### src/rtl/updown_counter_nb.sv
// Parametrised up/down counter with programmable inclusive limits, parallel load and
// selectable terminal behaviour (wrap, saturate, reload).
module updown_counter_nb #(
  parameter int unsigned WIDTH = 8
) (
  input  logic             clk,
  input  logic             rst,
  input  logic             en,
  input  logic             load,
  input  logic             up,
  input  logic [1:0]       mode,
  input  logic [WIDTH-1:0] d_in,
  input  logic [WIDTH-1:0] lim_lo,
  input  logic [WIDTH-1:0] lim_hi,
  output logic [WIDTH-1:0] count,
  output logic             tc,
  output logic             at_limit,
  output logic             cfg_err
);

  localparam logic [1:0] ModeSat    = 2'b01;
  localparam logic [1:0] ModeReload = 2'b10;

  logic [WIDTH-1:0] count_q, count_d;
  logic [WIDTH-1:0] reload_q, reload_d;
  logic             tc_q, tc_d;
  logic             terminal;

  assign cfg_err  = lim_lo > lim_hi;
  assign at_limit = up ? (count_q == lim_hi) : (count_q == lim_lo);
  // Inequality rather than equality so out-of-range loaded values still terminate.
  assign terminal = up ? (count_q >= lim_hi) : (count_q <= lim_lo);

  always_comb begin
    count_d  = count_q;
    reload_d = reload_q;
    tc_d     = 1'b0;
    if (load) begin
      count_d  = d_in;
      reload_d = d_in;
    end else if (cfg_err) begin
      count_d = count_q;
    end else if (en) begin
      if (terminal) begin
        tc_d = 1'b1;
        case (mode)
          ModeSat:    count_d = up ? lim_hi : lim_lo;
          ModeReload: count_d = reload_q;
          default:    count_d = up ? lim_lo : lim_hi;
        endcase
      end else begin
        count_d = up ? count_q + 1'b1 : count_q - 1'b1;
      end
    end
  end

  always_ff @(posedge clk or negedge rst) begin
    if (!rst) begin
      count_q  <= '0;
      reload_q <= '0;
      tc_q     <= 1'b0;
    end else begin
      count_q  <= count_d;
      reload_q <= reload_d;
      tc_q     <= tc_d;
    end
  end

  assign count = count_q;
  assign tc    = tc_q;

endmodule
### config.mk
export PLATFORM = ihp-sg13g2
export DESIGN_NAME = updown_counter_nb
export DESIGN_NICKNAME = d
export VERILOG_FILES = /design/src/rtl/updown_counter_nb.sv
export SDC_FILE = /design/constraint.sdc
export NUM_CORES = 1
export LEC_CHECK = 0
export BUFFER_PORTS_ARGS = -buffer_cell sg13g2_buf_2
export CORE_ASPECT_RATIO = 0.7
export CORE_MARGIN = 25
export CORE_UTILIZATION = 50
export DETAILED_ROUTE_END_ITERATION = 8
export GPL_ROUTABILITY_DRIVEN = 1
export PLACE_DENSITY_LB_ADDON = 0.3
export SYNTH_ARGS = -nofsm -noshare
export SYNTH_HDL_FRONTEND = slang
export SYNTH_SLANG_ARGS = --single-unit
### constraint.sdc
create_clock -name clk -period 1.6 [get_ports clk]
set_input_delay 0 -clock clk [delete_from_list [all_inputs] [get_ports clk]]
set_output_delay 0 -clock clk [all_outputs]
set_load 0.005 [all_outputs]
# Word-level counts from Yosys, hierarchy flattened
# Cells that the tools add are included.
# Widths: inputs -> output; s select.
classes:
  add_sub_neg: 2
  n_lt_le_gt_ge: 3
  eq_ne: 5
  mux: 14
  n_reduce_logical: 2
op_table:
  columns: ["op", "count"]
  rows:
  - ["$mux 8", 7]
  - ["$eq 8x8->1", 2]
  - ["$pmux 8 s2", 1]
  - ["$add 8x1->8 const B", 1]
  - ["$ge 8x8->1", 1]
  - ["$gt 8x8->1", 1]
  - ["$le 8x8->1", 1]
  - ["$sub 8x1->8 const B", 1]
  - ["$mux 1", 6]
  - ["$eq 2x1->1 const B", 1]
  - ["$eq 2x2->1 const B", 1]
  - ["$ne 2x2->1 const B", 1]
  - ["$reduce_and 2->1", 1]
  - ["$reduce_bool 2->1", 1]
word_totals:
  register_bits: 17
  in_bits: 31
  output_inout_bits: 11
  word_cells: 29

# Depth between registers and ports, before layout
# Gate-level depths: netlist of run 1.
depth:
  ltp_word: 6
  depth_mapped: 9
  ltp_nobuf: 7

# Worst setup path after synthesis of run 1
# Ideal clock, no wire load.
synth_path:
  kind: "reg2reg"
  start: "register count_q[2], in the netlist count[2]"
  end: "register count_q[2], in the netlist count[2]"
  arrival_ps: 1171
  required_ps: 1462
  path_slack_ps: 291
  path_stages_with_launch: 9
  path_buffers: 1
  period_less_slack_ps: 1309
  cell_sequence: "dfrbpq_1 -> nand2b_1 -> nand4_1 -> a21o_1 -> a221oi_1 -> and3_1 -> buf_8 -> o21ai_1 -> a221oi_1"
synth_via:
  elab_chain_cells: 6
synth_rtl:
  columns: ["element", "line_no", "source"]
  rows:
  - ["start, declared", "24", "logic [WIDTH-1:0] count_q, count_d;"]
  - ["start signal, assigned", "63", "count_q <= count_d;"]
  - ["$sub 8x1->8, or another cell as far along", "52", "count_d = up ? count_q + 1'b1 : count_q - 1'b1;"]
  - ["$mux 8 / $mux 1 (equally long branches)", "52, 32", null]
  - ["$mux 8 (*)", "44", "if (terminal) begin"]
  - ["$mux 8 (*)", "43", "end else if (en) begin"]
  - ["$mux 8 (*)", "41", "end else if (cfg_err) begin"]
  - ["$mux 8 (*)", "38", "if (load) begin"]
# Every way passes the cells marked *; elsewhere a longest branch is shown, timed or not. The select of a mux whose other input is x is not followed.
# A chain may end at the register's enable or synchronous reset.

# Worst setup path after layout of run 1
layout_path:
  start: "register count_q[7], in the netlist count[7]"
  end: "register count_q[7], in the netlist count[7]"
# The elaborated chain is that of the path after synthesis.

==> flow_metrics.py, run 1 <==
metrics = {
    "synth": {
        "synth_area_leaders": "dfrbpq_1 (24%), o21ai_1 (9.0%), nand2b_1 (7.5%), mux2_1 (6.2%), a221oi_1 (4.1%)",
        "share_of_synthesized_area_occupied_by_flip_flops_and_latches_pct": 23.7,
        "synth_area_per_cell_um2": 12.9,
        "post-synth-top-area-fraction_pct": 23.7,
        "ys.flop_type": "dfrbpq_1",
        "count_of_different_cell_masters_after_synthesis": 31,
        "post-synth-top-count-cell": "o21ai_1",
        "netlist.top_cell.by_area": "dfrbpq_1",
        "syn-cell-area_mm2": 0.00351,
        "post_synth_inst_count": 273,
        "synth-seq-cells": 17,
        "synth.yosys.warnings": 1,
        "mappedNetlistNets": 304,
        "synth_common_cells": "o21ai_1 (35), nand2b_1 (29), nand2_1 (18)",
    },
    "worst_setup_path": {
        "timing.critical_path.mode_cell": "a21oi_1",
        "rrSetupSlack_ns": 0.06,
        "worst_setup_path_start_kind": "flip-flop",
        "critical_path_rt_ns": 1.67,
        "crit_path_max_fanout": 8,
        "critPathTopFamily": "simple AND/OR/NAND/NOR gates",
        "timing_worst_setup_path_type": "flip-flop to flip-flop",
        "crit_buf_inv": 1,
        "worst_setup_end_kind": "flip-flop",
        "worst_path_largest_cell_delay_ns": 0.29,
        "path_cells": "nand2b_1, nand4_1, a221oi_1, and3_2, buf_1, a21oi_1, a21oi_1",
        "crit_arrival_ns": 1.61,
        "cp_slowest_cell": "dfrbpq_1",
    },
    "placement": {
        "dp_hpwl_mm": 7.17,
        "io_buffers": 41,
        "final_wtd_congestion": 0.514,
    },
    "route": {
        "detailedRoute.firstPassIterationCount": 4,
        "post_drt_wl_per_cell_um": 25.9,
        "detail_route.vias_per_cell": 6.44,
        "postRouteAntennaNets": 0,
        "drt_first_iter_violations": 188,
        "vias": 2171,
        "number_of_design_rule_violations_left_after_detail_routing": 0,
        "finalWirelength_mm": 8.72,
    },
    "power": {
        "totalPowerFinal_mw": 1.52,
        "cellLeakagePower_nw": 190,
        "worst_ir_drop_vdd_mv": 3.75,
        "power.density_cell_area_mw_per_mm2": 380,
    },
    "finish": {
        "num_antenna_cells": 0,
        "drive_gt1_share_pct": 15.4,
        "layout.nets": 367,
        "area.growth.synth_to_final_pct": 14.3,
    },
    "timing": {
        "finalHoldViolCount": 0,
        "grt_setup_unrepaired": "no",
        "fmaxAchievable_mhz": 648,
        "final_min_period_over_clock_period_pct": 96.5,
        "setup_viol": 0,
        "drv_fanout": 0,
        "finalMaxSlewViolations": 0,
        "timing.slew.headroom_pct": 88.6,
        "tightestPinTransition_ns": 0.287,
        "finClkSkew_ns": 0.00303,
        "totalNegativeSetupSlack_ns": 0,
        "post-route-min-period_ns": 1.54,
    },
    "global_route": {
        "busiest_layer": "Metal2",
        "grt_first_pass_wirelength_mm": 13.8,
        "number_of_global_route_vias_before_repair": 2180,
        "antenna_violations_before_repair": 0,
        "grt_usage_pct": 6.73,
        "grt_util_metal2_pct": 16.5,
        "global_route.overflow_total": 0,
        "use_metal3_pct": 11.0,
        "grtUsagemetal4_pct": 0,
        "grt_start_max_net_pins": 9,
    },
    "clocking": {
        "cts_buffers": 5,
        "h-tree-depth": 2,
        "source_to_sink_clock_delay_at_the_later_pin_of_the_worst_skew_pair_ns": 0.19,
        "cts_sinks": 17,
        "cts-root-to-sink-buffers": 2,
        "cts_tree": "done",
        "clockRootBuffer": "buf_4",
        "clk_pin_slew_ns": 0.04,
    },
    "die": {
        "placement_rows": 18,
        "floorplan.initialDensity_pct": 51.9,
        "tapcell.inserted": 0,
        "design.core.area_mm2": 0.00676,
        "design.portCount": 42,
        "fp.dieH_um": 120,
        "die_w_um": 150,
        "floorplan.die_area_mm2": 0.0180,
    },
    "hold_path": {
        "worst_hold_path_type": "primary input to flip-flop",
    },
    "run": {
        "max-cap-violations": 0,
    },
    "run_status": {
        "outcome": "completed",
    },
}
[worst paths after layout]
check                              end   startpoint  cells after the start
max                           count[7]     count[7]                      7
min reg2reg                reload_q[0]  reload_q[0]                      1
max in group asynchronous  reload_q[0]          rst                      3
max reg2reg                   count[7]     count[7]                      7
min in group asynchronous  reload_q[6]          rst                      1
min                           count[3]      d_in[3]                      3
[layout by cell type, fill, tap and decap left out, types with 3 or more instances in the layout]
| cell | n |
|---|---|
| inv_1 | 16 |
| xor2_1 | 6 |
| mux2_1 | 12 |
| a21oi_1 | 15 |
| nand3_1 | 9 |
| buf_4 | 6 |
| nand4_1 | 5 |
| nand2b_1 | 29 |
| nand2_1 | 18 |
| nor2_1 | 11 |
| xnor2_1 | 7 |
| nor2b_1 | 16 |
| a21o_1 | 7 |
| buf_2 | 41 |
| dfrbpq_1 | 17 |
| and2_1 | 5 |
| nor3_1 | 7 |
| nor4_1 | 9 |
| buf_1 | 27 |
| a221oi_1 | 10 |
| o21ai_1 | 35 |
| and4_1 | 4 |
| dlygate4sd3_1 | 3 |
| a22oi_1 | 8 |
| or2_1 | 3 |
[sequential cells by signal, indices dropped and copies added, names as in the netlist]
signal / cells
reload_q: 8
count: 8
tc: 1
[worst min-delay path, cell delays in order]
cell and delay, ns:
buf_2 0.06, nor2_1 0.06, nor4_1 0.05
[routing by layer]
metal   vias to the layer above  routed length, µm
Metal5                        -                  0
Metal4                        0                165
Metal3                       35               4040
Metal2                     1020               4510
Metal1                     1116                  -
[area by class of cell]
type                       instances  area, µm²
clock buffer                       5       72.6
clock inverter                     3       16.3
timing repair buffer              72        631
inverter                          13       70.8
fill                             407       2750
sequential                        17        833
multi-input combinational        227       2390
[cell families after synthesis]
family                    count (synthesis)  share of synthesized area (%)
DFF                                      17                           23.7
buffers and inverters                    29                           8.27
muxes                                    13                           6.77
xor gates and xnor gates                 13                           5.38
AOI/OAI and AO/OA                        75                           22.1
and+or+nand+nor                         126                           33.8
[through the flow]
stage	instances	hold slack (ns)	worst slack, ns	utilization [%]	instance area [µm²]
6_report	337	0.0108	0.0559	59.3	4010
5_1_grt	337	0.00207	0.00184	59.3	4010
4_1_cts	333	0.00198	0.0722	58.5	3960
3_5_place_dp	324	0.198	0.0892	57.0	3850
3_3_place_gp	324	0.197	0.144	57.0	3850
2_1_floorplan	273	0.0825	0.291	-	3510
[repair_timing]
| item | 4_1_cts | 5_1_grt |
|---|---|---|
| hold buffers | 1 | 2 |
| endpoints found under the setup margin | 0 | 7 |
| gates resized for setup | 0 | 1 |
| setup buffers | 0 | 2 |
| hold endpoints to repair | 1 | 2 |
[report_power, final]
group | internal (mW) | switching [mW]
Sequential | 0.647 | 0.0599
Combinational | 0.277 | 0.309
Clock | 0.120 | 0.109
Power figures use the tool's default switching activity.
==> run 2, diff against run 1 <==
ABC_AREA = 1   (was not set)
==> run 2 against run 1 <==
Against the previous run: via count is 4.9% higher; core utilization is 1.2 points higher; die area is 0.84% higher; power is 7.0% higher; count of clock-buffer cells in the layout stayed put; clock skew is 0.00063 ns higher; combinational power is 17% higher; critical path type unchanged; highest routed layer unchanged.
==> flow_metrics.py, run 2 <==
metrics = {
    "run_status": {
        "outcome": "completed",
    },
    "hold_path": {
        "min-delay-start": "load",
        "worst_hold_path_type": "primary input to flip-flop",
    },
    "die": {
        "placement_rows": 18,
        "floorplan.die_area_mm2": 0.0182,
        "floorplan.initialDensity_pct": 52.1,
        "die_w_um": 151,
        "design.portCount": 42,
        "design.core.area_mm2": 0.00683,
        "fp.dieH_um": 121,
        "tapcell.inserted": 0,
    },
    "worst_setup_path": {
        "worst_setup_path_start_kind": "flip-flop",
        "cp_slowest_cell": "dfrbpq_2",
        "worst_path_largest_cell_delay_ns": 0.24,
        "worst_setup_end_kind": "flip-flop",
        "rrSetupSlack_ns": 0.17,
        "timing.rr.start": "count[5]",
        "critical_path_rt_ns": 1.66,
        "crit_start": "count[5]",
        "timing_worst_setup_path_type": "flip-flop to flip-flop",
        "crit_path_max_fanout": 7,
        "crit_arrival_ns": 1.49,
        "path_cells": "inv_2, o21ai_1, nand2b_1, nor2_2, nand3_1, nand2_1, nand2_2, nor2b_2, inv_2, a21oi_1, o21ai_1, a21oi_1",
    },
    "synth": {
        "share_of_synthesized_area_occupied_by_flip_flops_and_latches_pct": 23.4,
        "synth.yosys.warnings": 1,
        "mappedNetlistNets": 354,
        "synth-seq-cells": 17,
        "count_of_different_cell_masters_after_synthesis": 29,
        "ys.flop_type": "dfrbpq_1",
        "synth_area_per_cell_um2": 11.0,
        "synth_common_cells": "nand2_1 (63), o21ai_1 (43), inv_1 (33)",
        "netlist.top_cell.by_area": "dfrbpq_1",
        "post_synth_inst_count": 323,
        "syn-cell-area_mm2": 0.00356,
        "post-synth-top-area-fraction_pct": 23.4,
        "post-synth-top-count-cell": "nand2_1",
        "synth_area_leaders": "dfrbpq_1 (23%), nand2_1 (13%), o21ai_1 (11%), a21oi_1 (6.1%), nor2_1 (5.5%)",
    },
    "clocking": {
        "clockRootBuffer": "buf_4",
        "h-tree-depth": 2,
        "cts_sinks": 17,
        "cts_tree": "done",
        "cts-root-to-sink-buffers": 2,
        "source_to_sink_clock_delay_at_the_later_pin_of_the_worst_skew_pair_ns": 0.19,
        "clk_pin_slew_ns": 0.04,
        "cts_buffers": 5,
    },
    "global_route": {
        "number_of_global_route_vias_before_repair": 2275,
        "antenna_violations_before_repair": 0,
        "grt_start_max_net_pins": 9,
        "global_route.overflow_total": 0,
        "grt_first_pass_wirelength_mm": 13.7,
        "grt_usage_pct": 6.56,
    },
    "timing": {
        "finalHoldViolCount": 0,
        "setup_viol": 0,
        "totalNegativeSetupSlack_ns": 0,
        "final_min_period_over_clock_period_pct": 89.2,
        "post-route-min-period_ns": 1.43,
        "finClkSkew_ns": 0.00366,
        "fmaxAchievable_mhz": 701,
        "finalMaxSlewViolations": 0,
        "tightestPinTransition_ns": 0.330,
        "drv_fanout": 0,
        "timing.slew.headroom_pct": 86.8,
        "grt_setup_unrepaired": "no",
        "fin_hold_ws_ns": 0.0297,
    },
    "placement": {
        "final_wtd_congestion": 0.503,
        "io_buffers": 41,
        "dp_hpwl_mm": 7.20,
        "dpl_cell_area_mm2": 0.00396,
    },
    "route": {
        "detailedRoute.firstPassIterationCount": 5,
        "metal4_wirelength_um": 326,
        "metal3WireLength_mm": 4.10,
        "vias": 2278,
        "number_of_design_rule_violations_left_after_detail_routing": 0,
        "finalWirelength_mm": 8.53,
        "detail_route.vias_per_cell": 5.87,
        "postRouteAntennaNets": 0,
        "routedLengthmetal2_mm": 4.11,
        "post_drt_wl_per_cell_um": 22.0,
        "drt_first_iter_violations": 144,
    },
    "power": {
        "totalPowerFinal_mw": 1.63,
        "worst_ir_drop_vdd_mv": 9.71,
        "power.density_cell_area_mw_per_mm2": 395,
        "cellLeakagePower_nw": 182,
    },
    "finish": {
        "multiInputGateArea_mm2": 0.00230,
        "layout.area.seq_um2": 838,
        "layout.cells.most_common_list": "nand2_1 (63), buf_2 (45), o21ai_1 (43)",
        "final.fill_count": 428,
        "drive_gt1_share_pct": 25.3,
        "layout.core_utilization_pct": 60.5,
        "num_antenna_cells": 0,
        "area.growth.synth_to_final_pct": 16.1,
        "mostFrequentLayoutCell": "nand2_1",
        "layout.nets": 418,
        "post_route_cell_area_mm2": 0.00413,
    },
    "run": {
        "max-cap-violations": 0,
    },
}
-- run 2: final cells by class --
type | instances | area share (%)
timing repair buffer | 66 | 14.5
clock buffer | 5 | 1.76
sequential | 17 | 20.3
multi-input combinational | 250 | 55.8
inverter | 47 | 7.34
clock inverter | 3 | 0.395
-- run 2: cell families after synthesis --
kind of cell | share of synthesized area [%]
and+or+nand+nor | 36.3
buffers and inverters | 11.9
AOI/OAI and AO/OA | 24.4
xor gates and xnor gates | 4.08
DFF | 23.4
-- run 2: final timing paths --
path | end | cells past startpoint
hold reg to reg | reload_q[6] | 2
setup reg to reg | count[5] | 12
max in group asynchronous | reload_q[0] | 3
setup / recovery | count[5] | 12
hold / removal | reload_q[5] | 2
min in group asynchronous | count[7] | 1
-- run 2: report_power, final --
group	internal, mW	switching, mW	total, mW
registers	0.657	0.0588	0.715
clock network	0.120	0.107	0.227
logic	0.276	0.410	0.687
total	1.05	0.576	1.63
-- run 2: critical path: cells and delay by family, from the launching register on --
| family | cells | cell delay [ns] |
|---|---|---|
| and+or+nand+nor | 6 | 0.56 |
| AOI/OAI and AO/OA | 4 | 0.32 |
| buffers and inverters | 2 | 0.19 |
| DFF | 1 | 0.24 |
-- run 2: metal layers --
| metal | share of wire, % | global-route usage [%] |
|---|---|---|
| Metal3 | 48 | 11.3 |
| Metal2 | 48 | 15.4 |
| Metal4 | 3.8 | 0 |
| Metal5 | 0 | 0 |
-- run 2: what timing repair did --
item,CTS,global route
setup buffers,0,1
hold endpoints to repair,4,0
endpoints found under the setup margin,0,7
hold buffers,4,0
gates resized for setup,0,4
-- run 2: stage by stage --
stage / instances / setup WS (ns)
after floorplan: 323 / 0.400
after global placement: 375 / 0.151
after detailed placement: 375 / 0.0628
after CTS: 387 / 0.0650
after global routing: 388 / 0.00405
final: 388 / 0.173
==> run 3, diff against run 2 <==
CELL_PAD_IN_SITES_DETAIL_PLACEMENT = 0   (was not set)
CELL_PAD_IN_SITES_GLOBAL_PLACEMENT = 1   (was not set)
CORE_UTILIZATION = 42   (was 50)
PLACE_DENSITY_LB_ADDON = 0.15   (was 0.3)
==> run 3 against run 2 <==
Against the previous run: clock power is essentially flat; hold slack worse by 0.012 ns; cell area hardly changed; die area up 12%; register-to-register slack hardly changed; worst setup slack got worse by 0.0054 ns; critical path depth grew 2; sequential power hardly changed; non-clock buffer count grew 2; highest routed layer unchanged.
==> flow_metrics.py, run 3 (synthesized netlist as in run 2, its figures left out) <==
metrics = {
    "power": {
        "worst_ir_drop_vdd_mv": 4.07,
        "swShare_pct": 35.1,
        "p_sw_uw": 568,
        "clk_pwr_share_pct": 14.2,
        "p_seq_share_pct": 44.1,
        "power_report.internal_total_mw": 1.05,
        "totalPowerFinal_mw": 1.62,
        "power.share.combinational_pct": 41.8,
        "power.density_cell_area_mw_per_mm2": 392,
        "cellLeakagePower_nw": 243,
    },
    "route": {
        "detail_route.vias_per_cell": 5.82,
        "detailedRoute.firstPassIterationCount": 4,
        "vias": 2270,
        "post_drt_wl_per_cell_um": 22.0,
        "postRouteAntennaNets": 0,
        "drt_first_iter_violations": 124,
        "number_of_design_rule_violations_left_after_detail_routing": 0,
        "finalWirelength_mm": 8.59,
    },
    "timing": {
        "drv_fanout": 0,
        "post-route-min-period_ns": 1.43,
        "grt_setup_unrepaired": "no",
        "fmaxAchievable_mhz": 698,
        "setup_viol": 0,
        "finClkSkew_ns": 0.00388,
        "totalNegativeSetupSlack_ns": 0,
        "timing.slew.headroom_pct": 85.6,
        "final_min_period_over_clock_period_pct": 89.5,
        "finalHoldViolCount": 0,
        "tightestPinTransition_ns": 0.361,
        "fin_hold_ws_ns": 0.0179,
        "finalMaxSlewViolations": 0,
    },
    "run_status": {
        "outcome": "completed",
    },
    "global_route": {
        "grt_util_metal2_pct": 13.5,
        "number_of_global_route_vias_before_repair": 2308,
        "use_metal3_pct": 10.2,
        "grt_first_pass_wirelength_mm": 13.7,
        "antenna_violations_before_repair": 0,
        "grtUsagemetal4_pct": 0,
        "grt_usage_pct": 5.83,
        "global_route.overflow_total": 0,
        "busiest_layer": "Metal2",
        "grt_start_max_net_pins": 9,
    },
    "worst_setup_path": {
        "critPathTopFamily": "simple AND/OR/NAND/NOR gates",
        "path_cells": "inv_1, nor2_2, inv_1, o21ai_1, nand2_1, nand2_1, nand3_1, nand2_1, nand2_1, nand3_1, nand3_1, nand2_1, nand2_1, a21oi_1",
        "critical_path_rt_ns": 1.66,
        "crit_path_max_fanout": 8,
        "worst_path_largest_cell_delay_ns": 0.29,
        "timing_worst_setup_path_type": "flip-flop to flip-flop",
        "crit_arrival_ns": 1.49,
        "timing.critical_path.mode_cell": "nand2_1",
        "timing.rr.start": "count[1]",
        "worst_setup_end_kind": "flip-flop",
        "reg2regPathDepth": 14,
        "crit_start": "count[1]",
        "cp_slowest_cell": "dfrbpq_1",
        "rrSetupSlack_ns": 0.17,
        "worst_setup_path_start_kind": "flip-flop",
        "r2r_end": "count[7]",
        "crit_buf_inv": 2,
    },
    "finish": {
        "drive_gt1_share_pct": 23.6,
        "layout.cells.most_common_list": "nand2_1 (63), o21ai_1 (43), buf_2 (41)",
        "layout.nets": 420,
        "num_antenna_cells": 0,
        "mostFrequentLayoutCell": "nand2_1",
        "final.fill_count": 518,
        "post_route_cell_area_mm2": 0.00413,
        "area.growth.synth_to_final_pct": 16.2,
    },
    "die": {
        "fp.dieH_um": 127,
        "floorplan.die_area_mm2": 0.0203,
        "die_w_um": 160,
        "floorplan.initialDensity_pct": 45.3,
        "tapcell.inserted": 0,
        "design.core.area_mm2": 0.00786,
        "design.portCount": 42,
        "placement_rows": 19,
    },
    "placement": {
        "final_wtd_congestion": 0.501,
        "dp_hpwl_mm": 7.17,
        "dpl_cell_area_mm2": 0.00396,
        "io_buffers": 41,
    },
    "clocking": {
        "cts_sinks": 17,
        "clk_pin_slew_ns": 0.04,
        "clockRootBuffer": "buf_4",
        "source_to_sink_clock_delay_at_the_later_pin_of_the_worst_skew_pair_ns": 0.19,
        "cts_tree": "done",
        "h-tree-depth": 2,
        "cts-root-to-sink-buffers": 2,
        "cts_buffers": 5,
    },
    "hold_path": {
        "worst_hold_path_type": "primary input to asynchronous set/reset pin",
    },
    "run": {
        "max-cap-violations": 0,
    },
}
## run 3: cell types whose count changed in the layout (fill, tap and decap cells not counted), sizes merged
| cell | before | now |
|---|---|---|
| buf | 67 | 69 |
## run 3: cell type report
cell class	instances	area, µm²	area share (%)
clock inverters	3	16.3	0.395
repair buffers	68	604	14.6
clock buffers	5	72.6	1.76
inverters	47	303	7.33
multi-input cells	250	2300	55.7
flip-flops and latches	17	835	20.2
## run 3: what timing repair did
action | CTS | global route
setup endpoints to repair | 0 | 7
setup buffers | 0 | 2
resized for setup | 0 | 1
hold buffers | 4 | 0
hold endpoints to repair | 4 | 0
## run 3: through the flow
step	worst slack (ns)	cells	util, %
final	0.167	390	52.6
after global placement	0.105	376	50.4
after floorplan	0.400	323	-
after detailed placement	0.0888	376	50.4
after CTS	0.0730	388	52.4
after global routing	0.0107	390	52.6
## run 3: worst max path at each step
stage               endpoint  depth (start not counted)
detailed placement  count[1]                         12
CTS                 count[1]                         12
global placement    count[1]                         12
floorplan           count[6]                         13
global route        count[1]                         13
finish              count[7]                         14
## run 3: power by group through the flow
stage               clock network [mW]  registers, mW  logic [mW]
floorplan                            0          0.711       0.476
global placement                     0          0.717       0.664
detailed placement                   0          0.718       0.664
CTS                              0.234          0.713       0.673
global route                     0.256          0.724       0.763
finish                           0.229          0.713       0.676
## run 3: per-layer routing
metal	vias to the layer above	routed length, µm	part of all wire, %
Metal5	-	0	0
Metal4	0	212	2.5
Metal3	46	4140	48
Metal2	1019	4230	49
Metal1	1205	-	-
